<file path="src/rtl/dec38_walker.sv">
`default_nettype none
// ============================================================================
// Module      : dec38_walker
// Description : Registered 3-to-8 decoder. It can also walk the lit bit up or
//               down to the end of the bank and then pulse done.
// Revision    : 1.0 - initial release
// ============================================================================
module dec38_walker #(
    parameter int DIV   = 4,
    parameter int W_CNT = 16
) (
    input  logic       clk,
    input  logic       rst,
    input  logic       en,
    input  logic       load,
    input  logic [2:0] y,
    input  logic       h,
    input  logic [1:0] mode,
    output logic [7:0] x,
    output logic       busy,
    output logic       done
);

    localparam logic [W_CNT-1:0] c_div_last = W_CNT'(DIV - 1);
    localparam logic [1:0]       c_mode_dir  = 2'b00;
    localparam logic [1:0]       c_mode_up   = 2'b01;
    localparam logic [1:0]       c_mode_down = 2'b10;
    localparam logic [1:0]       c_mode_fill = 2'b11;

    typedef enum logic [1:0] {
        IDLE = 2'd0,
        SHOW = 2'd1,
        WALK = 2'd2
    } state_t;

    state_t           r_state, w_state;
    logic [7:0]       r_x, w_x;
    logic             r_done, w_done;
    logic [W_CNT-1:0] r_cnt, w_cnt;
    logic             r_dir, w_dir;   // 1 = walking down

    always_ff @(posedge clk) begin
        if (rst) begin
            r_state <= IDLE;
            r_x     <= 8'h00;
            r_done  <= 1'b0;
            r_cnt   <= '0;
            r_dir   <= 1'b0;
        end else begin
            r_state <= w_state;
            r_x     <= w_x;
            r_done  <= w_done;
            r_cnt   <= w_cnt;
            r_dir   <= w_dir;
        end
    end

    always_comb begin
        w_state = r_state;
        w_x     = r_x;
        w_done  = 1'b0;
        w_cnt   = r_cnt;
        w_dir   = r_dir;

        if (!en) begin
            w_state = IDLE;
            w_x     = 8'h00;
            w_cnt   = '0;
            w_dir   = 1'b0;
        end else begin
            case (r_state)
                WALK: begin
                    if (r_cnt == c_div_last) begin
                        w_cnt = '0;
                        // Reaching the end bit costs one extra period to detect.
                        if ((r_dir && r_x[0]) || (!r_dir && r_x[7])) begin
                            w_state = SHOW;
                            w_done  = 1'b1;
                        end else if (r_dir) begin
                            w_x = r_x >> 1;
                        end else begin
                            w_x = r_x << 1;
                        end
                    end else begin
                        w_cnt = r_cnt + W_CNT'(1);
                    end
                end
                default: begin
                    if (load) begin
                        if (!h) begin
                            w_state = IDLE;
                            w_x     = 8'h00;
                        end else begin
                            case (mode)
                                c_mode_dir: begin
                                    w_state = SHOW;
                                    w_x     = 8'h01 << y;
                                end
                                c_mode_fill: begin
                                    w_state = SHOW;
                                    w_x     = (8'h02 << y) - 8'h01;
                                end
                                c_mode_up, c_mode_down: begin
                                    w_state = WALK;
                                    w_x     = 8'h01 << y;
                                    w_cnt   = '0;
                                    w_dir   = (mode == c_mode_down);
                                end
                                default: ;
                            endcase
                        end
                    end
                end
            endcase
        end
    end

    assign x    = r_x;
    assign busy = (r_state == WALK);
    assign done = r_done;

endmodule
`default_nettype wire

</file>
<file path="config.mk">
export PLATFORM = asap7
export DESIGN_NAME = dec38_walker
export DESIGN_NICKNAME = d
export VERILOG_FILES = /design/src/rtl/dec38_walker.sv
export SDC_FILE = /design/constraint.sdc
export NUM_CORES = 1
export LEC_CHECK = 0
export ABC_AREA = 1
export BUFFER_PORTS_ARGS = -buffer_cell BUFx4_ASAP7_75t_R
export CAP_MARGIN = 5
export CORE_UTILIZATION = 35
export CORNER = TC
export DETAILED_ROUTE_END_ITERATION = 16
export GPL_TIMING_DRIVEN = 1
export PLACE_DENSITY = 0.5
export SYNTH_ARGS = -nofsm -noshare
export SYNTH_HDL_FRONTEND = slang
export SYNTH_SLANG_ARGS = --single-unit
</file>
<file path="constraint.sdc">
# times in ps, capacitances in fF
create_clock -name clk -period 385 [get_ports clk]
set_clock_uncertainty 5 [all_clocks]
set_input_delay 38.5 -clock clk [delete_from_list [all_inputs] [get_ports clk]]
set_output_delay 38.5 -clock clk [all_outputs]
set_load 0.5 [all_outputs]
</file>
==> metrics.md, run 1 <==
| Metric | Value |
|---|---|
| Library cells used by synthesis | 28 |
| P_leak | 30.58 nW |
| Max-cap violations | 0 |
| Clk root buf | BUFx2 |
| # IOs | 20 |
| Placed cell count | around 360 |
| Nets | roughly 310 |
| # DRC | 0 |
| Avg Inst Size Synth | 0.1200 sq um |
| Multi-input gate area | about 22 sq um |
| Peak supply drop | about 1600 uV |
| Final period util | 80.99% |
| CTS Hold Bufs | 0 |
| Number of global-route vias before repair | approximately 2100 |
| GRT Total Usage | 5.590% |
| Pwr per Cell Area | 4338 nW/um^2 |
| CTS tree | done |
| Register area | ~8 sq um |
| Synthesis-to-layout area growth | 9.350% |
| Final Hold Fails | 0 |
| Final WL | just under 600 um |
| DR vias/cell | 5.984 |
| CTS Sinks | 28 |
| M4 Wirelength | roughly 20 um |
| Max transition margin | a little over two fifths |
| Worst-case clock buffer depth | 2 |
| Post-Syn Instances | 282 |
| Post-CTS resize count | 0 |
| Slowest stage cell, crit path | DFFHQNx1 |
| Final setup violation count | 0 |
| Fin cells | 368 |
| Port bufs | 19 |
| Htree depth | 1 |
| Seq/Total Area, Yosys | between 20% and 30% |
| DRT antenna net count | 0 |
| Chip height | between 10 and 15 um |
| Post-CTS setup buffers | 0 |
| TritonCTS Buffers | 3 |
| Synth top area cells | DFFHQNx1 (24%), OAI21x1 (12%), NAND2x1 (9.8%) |
| Syn nets | between 200 and 300 |
| Share of cells above drive strength 1 | between 20% and 30% |
| Yosys top cell area share | 24.13% |
| Grt ovf | 0 |
| Setup ws final | roughly 73 ps |
| TNS Setup | 0 ps |
| Unrepaired setup endpoints after global routing | no |
| Row count | 36 |
| ANT cells | 0 |
| Final HPWL DP | 470.4 um |
| Crit path DAT | roughly 270 ps |
| Outcome | complete, no violations |
| Category of cells accounting for the largest share of critical-path delay | buffers and inverters |
| FF+latch count, synth | 28 |
| Filler cells | slightly above 500 |
| Worst EP required | 342 ps |
| Routability cong. | just over 0.5 |
| Initial Util | about 36% |
| Max layer used | M5 |
| Die width | roughly 12 um |
| WL M3 | approximately 320 um |
| Tightest Hold Check Type | in2reg |
| Pre-CTS WS | 87.33 ps |
| Yosys Warn Count | 1 |
| First-pass GRT wire length | around 1000 um |
| Worst path bufs/invs | 3 |
| Max Slew Vio Count | 0 |
| CP Capture Type | output port |
| Worst slew pin tran | between 150 and 200 ps |
| Critical-path cell list | INVx3 -> NOR2x2 -> BUFx3 -> BUFx4 |
| Post-synth top area cell | DFFHQNx1 |
| F_max | about 3200 MHz |
| Period minus WS final | approximately 310 ps |
| Clock Latency Late Sink | 55 ps |
| Routed length per instance | 1.622 um |
| Pin count of the biggest net entering global routing | 17 |
| Clock transition at the registers of the reported paths | between 50 and 60 ps |
| Critical Path Fanout Max | 11 |
| Die area | between 100 and 150 sq um |
| Wire length on M2 | between 200 and 250 um |
| Number of iterations in the first detailed-routing pass | 2 |
| CP max stage delay | between 70 and 80 ps |
| First-iteration detailed-routing DRC count | 40 |
| Core area | between 90 and 100 sq um |
| Crit path kind | reg2out |
| Via count | between 2000 and 2500 |
| Post-Syn Area | about 34 sq um |
| Type of origin of the critical path | register |
[registers in the layout, indices dropped and copies added, names as in the netlist]
register / count
r_cnt: 16
x: 8
r_state: 2
done: 1
r_dir: 1
[cells in the final DEF (no fill, tap or decap)]
| cell | count |
|---|---|
| NAND2x1 | 38 |
| AND2x4 | 3 |
| INVx3 | 2 |
| NOR3x1 | 2 |
| AND3x1 | 3 |
| NOR2x2 | 4 |
| NOR2x1 | 37 |
| AOI21x1 | 26 |
| BUFx4 | 19 |
| AOI211x1 | 2 |
| NOR3x2 | 2 |
| XOR2x2 | 2 |
| BUFx4f | 1 |
| NAND3x1 | 14 |
| AOI22x1 | 2 |
| OR3x1 | 4 |
| INVx11 | 1 |
| INVx2 | 5 |
| AND2x2 | 6 |
| INVx1 | 33 |
| AO21x1 | 9 |
| BUFx2 | 3 |
| BUFx3 | 4 |
| OAI21x1 | 36 |
| OA21x2 | 4 |
| DFFHQNx1 | 28 |
| AND4x1 | 2 |
| NAND2x2 | 4 |
[worst paths after layout]
check | cells after the start | to | startpoint | slack (ps)
min reg2reg | 1 | r_dir | r_dir | 55
min | 3 | r_dir | mode[0] | 21
max | 4 | busy | r_state[0] | 73
max reg2reg | 9 | x[0] | r_state[0] | 78
[synthesized netlist by cell type]
cell type and count:
AND4x1 2, AND3x1 3, NAND2x1 38, DFFHQNx1 28
AND2x4 3, NAND2x2 4, XOR2x2 2, NOR3x1 2
NAND3x1 14, INVx1 33, INVx3 2, AOI21x1 26
AOI211x1 2, INVx11 1, OR3x1 4, NOR3x2 2
OAI21x1 36, INVx2 5, AOI22x1 2, AO21x1 9
BUFx3 1, BUFx2 7, AND2x2 6, BUFx12f 2
BUFx6f 3, OA21x2 4, NOR2x1 37, NOR2x2 4
[kinds of logic (layout without fill, tap and decap cells)]
| kind of cell | Yosys count | count (layout) | synth area share [%] |
|---|---|---|---|
| xor gates and xnor gates | 2 | 2 | 0.9479 |
| AOI/OAI and AO/OA | 79 | 79 | 26.80 |
| DFF | 28 | 28 | 24.13 |
| buffers and inverters | 54 | 68 | 10.73 |
| and+or+nand+nor | 119 | 119 | 37.40 |
[worst min-delay path, cell delays in order]
cell	delay (ps)
BUFx4	21
AND4x1	30
AOI211x1	11
[power by group]
part	internal, mW	switching (mW)
Sequential	0.0863	0.000912
Clock	0.0128	0.0272
Combinational	0.0112	0.0221
[final cells by class]
cell class              count  share of cell area (%)
multi-input cells         200                   59.57
inverters                  41                   5.595
well taps                  72                   5.674
clock buffers               4                  0.9062
flip-flops and latches     28                   22.06
repair buffers             23                   6.186
[through the flow]
stage | total power [mW] | area (sq um) | util, % | hold WS, ps
floorplan | 0.1209 | 33.84 | - | 58.25
global placement | 0.1249 | 36.67 | 38.60 | 56.78
detailed placement | 0.1250 | 36.67 | 38.60 | 55.81
CTS | 0.1631 | 37.00 | 38.95 | 18.09
global route | 0.1671 | 37.00 | 38.95 | 17.15
finish | 0.1605 | 37.00 | 38.95 | 20.96
[metal layers]
metal / GRT usage (%) / vias to the layer above
M7: 0 / -
M3: 12.41 / 45
M2: 11.84 / 1212
M6: 0 / 0
M5: 1.386 / 0
M4: 1.279 / 16
M1: - / 929
Power figures use the tool's default switching activity.
==> run 2: changes to the inputs <==
--- a/config.mk
+++ b/config.mk
@@ -5,14 +5,14 @@
 export SDC_FILE = /design/constraint.sdc
 export NUM_CORES = 1
 export LEC_CHECK = 0
-export ABC_AREA = 1
+export ABC_AREA = 0
 export BUFFER_PORTS_ARGS = -buffer_cell BUFx4_ASAP7_75t_R
 export CAP_MARGIN = 5
 export CORE_UTILIZATION = 35
 export CORNER = TC
 export DETAILED_ROUTE_END_ITERATION = 16
 export GPL_TIMING_DRIVEN = 1
-export PLACE_DENSITY = 0.5
+export PLACE_DENSITY = 0.53
 export SYNTH_ARGS = -nofsm -noshare
 export SYNTH_HDL_FRONTEND = slang
 export SYNTH_SLANG_ARGS = --single-unit
==> constraint.sdc (replaced) <==
# times in ps, capacitances in fF
create_clock -name clk -period 270 [get_ports clk]
set_clock_uncertainty 5 [all_clocks]
set_input_delay 27 -clock clk [delete_from_list [all_inputs] [get_ports clk]]
set_output_delay 27 -clock clk [all_outputs]
set_load 0.5 [all_outputs]
==> metrics.md, run 2 <==
| Metric | Value |
|---|---|
| Synthesis-to-layout area growth | 27.52% (was 9.350%) |
| F_max | 3673 MHz |
| Via count | 2012 (was 2202) |
| CTS Sinks | 28 (unchanged) |
| Number of global-route vias before repair | 1850 (was 2126) |
| Async S/R FF share, synth | 0% (unchanged) |
| Max transition margin | 73.22% (was 42.33%) |
| Worst-case clock buffer depth | 2 (unchanged) |
| Most frequent cells in the layout | BUFx3 (35), INVx1 (30), DFFHQNx1 (28) (was NAND2x1 (38), NOR2x1 (37), OAI21x1 (36)) |
| Post-Syn Instances | 209 (was 282) |
| Final period util | 100.8% |
| Peak supply drop | 1948 uV (was 1640 uV) |
| Count leader, synth | INVx1 (was NAND2x1) |
| Pin count of the biggest net entering global routing | 25 (was 17) |
| Outcome | finished with violations (was complete, no violations) |
| Seq/Total Area, Yosys | 33.65% (was 24.13%) |
| FF+latch count, synth | 28 (unchanged) |
| First-pass GRT wire length | 861 um (was 996 um) |
| Final HPWL DP | 395.8 um (was 470.4 um) |
| DR vias/cell | 6.268 (was 5.984) |
| Die width | 10.33 um (was 11.83 um) |
| Routed length per instance | 1.667 um (was 1.622 um) |
| Clock transition at the registers of the reported paths | 52 ps (about the same) |
| Avg Inst Size Synth | 0.1161 sq um (was 0.1200 sq um) |
| Final setup violation count | 3 (was 0) |
| Final Hold Fails | 0 (unchanged) |
| # DRC | 0 (unchanged) |
| # IOs | 20 (unchanged) |
| Syn nets | 219 (was 292) |
| Grt ovf | 0 (unchanged) |
| GRT Total Usage | 6.141% (was 5.590%) |
| Failing checks | setup timing |
| TritonCTS Buffers | 3 (unchanged) |
| First-iteration detailed-routing DRC count | 45 (was 40) |
| Worst EP required | 328 ps (was 342 ps) |
| Top post-synthesis cells by count | INVx1 (31), DFFHQNx1 (28), AO21x1 (22) (was NAND2x1 (38), NOR2x1 (37), OAI21x1 (36)) |
| Wire length on M2 | 241 um (was 236 um) |
| Die area | 106.6 sq um (was 140.0 sq um) |
| Routability cong. | 0.5312 (was 0.5097) |
| Type of origin of the critical path | register (unchanged) |
| Chip height | 10.33 um (was 11.83 um) |
| Top_reg_cell synth | DFFHQNx1 (unchanged) |
| Fin cells | 321 (was 368) |
| Max Slew Vio Count | 0 (unchanged) |
| Clk root buf | BUFx2 (unchanged) |
| Post-Syn Area | 24.26 sq um (was 33.84 sq um) |
| Setup ws final | -2.245 ps (was 73.17 ps) |
| Pre-CTS WS | -12.25 ps (was 87.33 ps) |
| TNS Setup | -4.708 ps (was 0 ps) |
| Htree depth | 1 (unchanged) |
| Share of cells above drive strength 1 | 42.91% (was 20.27%) |
| Unrepaired setup endpoints after global routing | yes (was no) |
| Synth top area cells | DFFHQNx1 (34%), OA21x2 (8.4%), AO21x1 (7.9%) (was DFFHQNx1 (24%), OAI21x1 (12%), NAND2x1 (9.8%)) |
| Critical Path Fanout Max | 5 (was 11) |
| Tightest Hold Check Type | in2reg (unchanged) |
| CP Capture Type | register (was output port) |
| Library cells used by synthesis | 27 (was 28) |
| Biggest register | r_cnt (unchanged) |
| CTS tree | done (unchanged) |
| WL M3 | 256 um (was 322 um) |
| Row count | 30 (was 36) |
| Max reg flops | 16 (unchanged) |
| Commonest non-fill, non-tap cell in the layout | BUFx3 (was NAND2x1) |
| Crit path kind | reg2reg (was reg2out) |
| Worst slew pin tran | 85.68 ps (was 184.6 ps) |
| Crit path DAT | 330 ps (was 268 ps) |
| Post-synth top area cell | DFFHQNx1 (unchanged) |
| Final WL | 535 um (was 597 um) |
| Yosys top cell area share | 33.65% (was 24.13%) |
| Final hold slack | 4.849 ps (was 20.96 ps) |
| Max layer used | M5 (unchanged) |
| Number of iterations in the first detailed-routing pass | 4 (was 2) |
| Pwr per Cell Area | 7321 nW/um^2 (was 4338 nW/um^2) |
| Initial Util | 36.25% (was 35.62%) |
| Placed cell count | 309 (was 364) |
| Yosys Warn Count | 1 (unchanged) |
| M4 Wirelength | 24 um (was 20 um) |
| Core area | 66.92 sq um (was 95.00 sq um) |
| Port bufs | 19 (unchanged) |
| Nets | 272 (was 307) |
| Max-cap violations | 0 (unchanged) |
| ANT cells | 0 (unchanged) |
| CTS Hold Bufs | 0 (unchanged) |
| Clock Latency Late Sink | 55 ps (about the same) |
| Period minus WS final | 272.2 ps |
| DRT antenna net count | 0 (unchanged) |
| P_leak | 32.70 nW (was 30.58 nW) |
| R2r setup slk | -2 ps (was 78 ps) |
==> run 2: power breakdown <==
group          internal, mW  total [mW]  switching [mW]
clock                0.0133      0.0546          0.0413
sequential            0.125       0.126         0.00147
combinational        0.0239      0.0458          0.0219
==> run 2: repair_timing <==
| action | CTS | global route |
|---|---|---|
| pin swaps | 4 | 5 |
| endpoints found under the setup margin | 9 | 12 |
| hold endpoints to repair | 0 | 0 |
| setup buffers | 1 | 6 |
| resized for setup | 1 | 2 |
| gates cloned | 0 | 1 |
==> run 2: worst paths after layout <==
check             depth (start not counted)        from         end
hold / removal                            3          en    r_cnt[7]
hold reg to reg                           2  r_state[0]  r_state[0]
setup reg to reg                          5    r_cnt[4]   r_cnt[14]
setup / recovery                          5    r_cnt[4]   r_cnt[14]
==> run 2: area by class of cell <==
cell class	count	area (sq um)
clock buffer	3	0.2187
tap	60	1.750
multi-input combinational	143	14.22
timing repair buffer	55	5.147
inverter	31	1.371
sequential	28	8.165
fill	359	35.98
clock inverter	1	0.07290
==> run 2: worst max-delay path, stage by stage, from the launching register on <==
cell and delay [ps]:
DFFHQNx1 63, OR4x2 49, OR5x1 55, OR4x1 51, OA211x2 35, OA21x2 24
==> run 2: layer usage <==
metal  vias to the layer above  GRT usage [%]
M2                        1078          14.45
M4                          15          1.123
M1                         844              -
M7                           -              0
M3                          75          12.25
M5                           0          1.791
M6                           0              0
==> run 2: metrics by stage <==
stage	area, sq um	utilization [%]	power (mW)
floorplan	24.28	-	0.1619
global placement	29.87	44.64	0.1768
detailed placement	29.87	44.64	0.1765
CTS	30.31	45.29	0.2260
global route	30.94	46.23	0.2316
finish	30.94	46.23	0.2265
==> run 2: kinds of logic (layout without fill, tap and decap cells) <==
family	count (synthesis)	count (layout)	synth area share, %
flip-flops	28	28	33.65
buffers and inverters	38	90	7.993
AND/OR/NAND/NOR	71	71	26.68
XOR/XNOR	1	1	0.6611
AO/OA/AOI/OAI	71	71	31.01
==> run 3: changes to the inputs <==
==> constraint.sdc (replaced) <==
# times in ps, capacitances in fF
create_clock -name clk -period 270 [get_ports clk]
set_clock_uncertainty 5 [all_clocks]
set_input_delay 27 -clock clk [delete_from_list [all_inputs] [get_ports clk]]
set_output_delay 27 -clock clk [all_outputs]
set_load 5 [all_outputs]
==> metrics.md, run 3 (same netlist as run 2, synthesis figures left out) <==
| Metric | Value |
|---|---|
| Peak supply drop | 1882 uV (was 1948 uV) |
| Final setup violation count | 2 (was 3) |
| GRT Total Usage | 6.099% (was 6.141%) |
| Htree depth | 1 (unchanged) |
| Worst-case clock buffer depth | 2 (unchanged) |
| WHS Path Cells | 3 (unchanged) |
| Outcome | finished with violations (unchanged) |
| Register-to-Register Path Depth | 5 (unchanged) |
| TritonCTS Buffers | 3 (unchanged) |
| NetSw | 0.06720 mW (was 0.06468 mW) |
| P_leak | 31.86 nW (was 32.70 nW) |
| Most frequent cells in the layout | INVx1 (29), BUFx3 (29), DFFHQNx1 (28) (was BUFx3 (35), INVx1 (30), DFFHQNx1 (28)) |
| Filler cells | 382 (was 359) |
| CTS tree | done (unchanged) |
| Row count | 30 (unchanged) |
| Worst Hold End | r_cnt[11] (was r_cnt[7]) |
| Setup ws final | -0.3859 ps (was -2.245 ps) |
| Multi-input gate area | 14.29 sq um (was 14.22 sq um) |
| Fin cells | 315 (was 321) |
| Internal | 0.1610 mW (was 0.1618 mW) |
| Synthesis-to-layout area growth | 25.84% (was 27.52%) |
| Final Hold Fails | 0 (unchanged) |
| Final hold slack | 6.920 ps (was 4.849 ps) |
| Max transition margin | 74.41% (was 73.22%) |
| WL M3 | 259 um (was 256 um) |
| Via count | 2007 (was 2012) |
| Pin count of the biggest net entering global routing | 25 (unchanged) |
| Type of origin of the critical path | register (unchanged) |
| CTS Sinks | 28 (unchanged) |
| Die area | 106.6 sq um (unchanged) |
| Unrepaired setup endpoints after global routing | yes (unchanged) |
| Register area | 8.165 sq um (unchanged) |
| Crit path from | r_cnt[0] (was r_cnt[4]) |
| Clock power share | 23.6% (was 24.1%) |
| Routability cong. | 0.5606 (was 0.5312) |
| CP Capture Type | register (unchanged) |
| Period minus WS final | 270.4 ps (was 272.2 ps) |
| Number of iterations in the first detailed-routing pass | 3 (was 4) |
| Hold_sp | en (unchanged) |
| Tightest Hold Check Type | in2reg (unchanged) |
| Clock transition at the registers of the reported paths | 52 ps (about the same) |
| F_max | 3698 MHz (was 3673 MHz) |
| Initial Util | 36.25% (unchanged) |
| DRT antenna net count | 0 (unchanged) |
| Max-cap violations | 0 (unchanged) |
| Number of global-route vias before repair | 1812 (was 1850) |
| Final period util | 100.1% (was 100.8%) |
| Port bufs | 19 (unchanged) |
| CTS Hold Bufs | 0 (unchanged) |
| Die width | 10.33 um (unchanged) |
| Critical Path Fanout Max | 5 (unchanged) |
| Crit Reg-Reg Startpoint | r_cnt[0] (was r_cnt[4]) |
| ANT cells | 0 (unchanged) |
| Pwr per Cell Area | 7474 nW/um^2 (was 7321 nW/um^2) |
| Pre-CTS WS | -12.12 ps (was -12.25 ps) |
| Nets | 266 (was 272) |
| Chip height | 10.33 um (unchanged) |
| Sw frac | 29.45% (was 28.56%) |
| Share of cells above drive strength 1 | 42.75% (was 42.91%) |
| Max Slew Vio Count | 0 (unchanged) |
| Worst EP required | 324 ps (was 328 ps) |
| Flop pwr share | 55.3% (was 55.7%) |
| # DRC | 0 (unchanged) |
| First-pass GRT wire length | 853 um (was 861 um) |
| Clk root buf | BUFx2 (unchanged) |
| Worst slew pin tran | 81.89 ps (was 85.68 ps) |
| Crit path DAT | 324 ps (was 330 ps) |
| Failing checks | setup timing (unchanged) |
| Max reg flops | 16 (unchanged) |
| Grt ovf | 0 (unchanged) |
| Worst flop-to-flop path endpoint | r_cnt[14] (unchanged) |
| Placed cell count | 307 (was 309) |
| Core area | 66.92 sq um (unchanged) |
| DR vias/cell | 6.371 (was 6.268) |
| Power share of the combinational group | 21.2% (was 20.2%) |
| Crit path kind | reg2reg (unchanged) |
| M4 Wirelength | 23 um (was 24 um) |
| Routed length per instance | 1.667 um (unchanged) |
| R2r setup slk | -0.4 ps (was -2 ps) |
| Clock Latency Late Sink | 54 ps (was 55 ps) |
| First-iteration detailed-routing DRC count | 42 (was 45) |
| # IOs | 20 (unchanged) |
| Wire length on M2 | 225 um (was 241 um) |
| Final HPWL DP | 395.9 um (was 395.8 um) |
| Biggest register | r_cnt (unchanged) |
| Final WL | 525 um (was 535 um) |
[run 3: cell types whose count changed in the layout (fill, tap and decap cells not counted)]
cell and change:
OR3x2 +1, NAND2x2 +1, INVx1 -1, BUFx3 -6, OR3x1 -1, INVx4 +1, NAND2x1 -1
[run 3: timing repair]
action,in CTS,in global routing
pin swaps,3,7
resized for setup,2,4
hold endpoints to repair,0,0
setup buffers,1,3
endpoints found under the setup margin,10,13
[run 3: cell type report]
| type | instances | area share [%] |
|---|---|---|
| repair buffers | 49 | 15.14 |
| clock inverters | 1 | 0.2388 |
| clock buffers | 3 | 0.7163 |
| multi-input cells | 143 | 46.80 |
| flip-flops and latches | 28 | 26.74 |
| inverters | 31 | 4.632 |
| well taps | 60 | 5.731 |
[run 3: worst max-delay path by stage]
stage | depth (start not counted) | endpoint | slack [ps]
finish | 5 | r_cnt[14] | -0.4
global route | 5 | r_cnt[14] | -8
CTS | 7 | x[5] | 0.04
detailed placement | 5 | r_cnt[14] | -12
global placement | 5 | r_cnt[14] | -11
floorplan | 6 | r_cnt[14] | -32
[run 3: power by group through the flow]
stage	Clock, mW	Combinational [mW]	Sequential (mW)
6_report	0.0538	0.0483	0.126
3_3_place_gp	0	0.0479	0.132
2_1_floorplan	0	0.0332	0.132
3_5_place_dp	0	0.0478	0.132
5_1_grt	0.0584	0.0505	0.126
4_1_cts	0.0547	0.0483	0.126
[run 3: layer usage]
layer	up-vias	GRT usage (%)	part of all wire, %
M1	832	-	-
M2	1079	14.19	43
M3	77	12.13	49
M4	19	1.160	4.4
M5	0	1.947	3.2
M6	0	0	0
M7	-	0	0
[run 3: worst max-delay path: stages, from the launching register on]
cell and delay [ps]:
DFFHQNx1 63, OR3x1 36, OR5x1 61, OR4x1 50
OA211x2 34, OA21x2 24
[run 3: metrics by stage]
stage	cell area [sq um]	setup TNS (ps)	total power [mW]	utilization (%)
floorplan	24.33	-84.82	0.1653	-
global placement	29.76	-21.02	0.1797	44.47
detailed placement	29.76	-23.20	0.1795	44.47
CTS	30.21	0	0.2290	45.14
global route	30.53	-23.68	0.2352	45.62
finish	30.53	-0.4858	0.2282	45.62
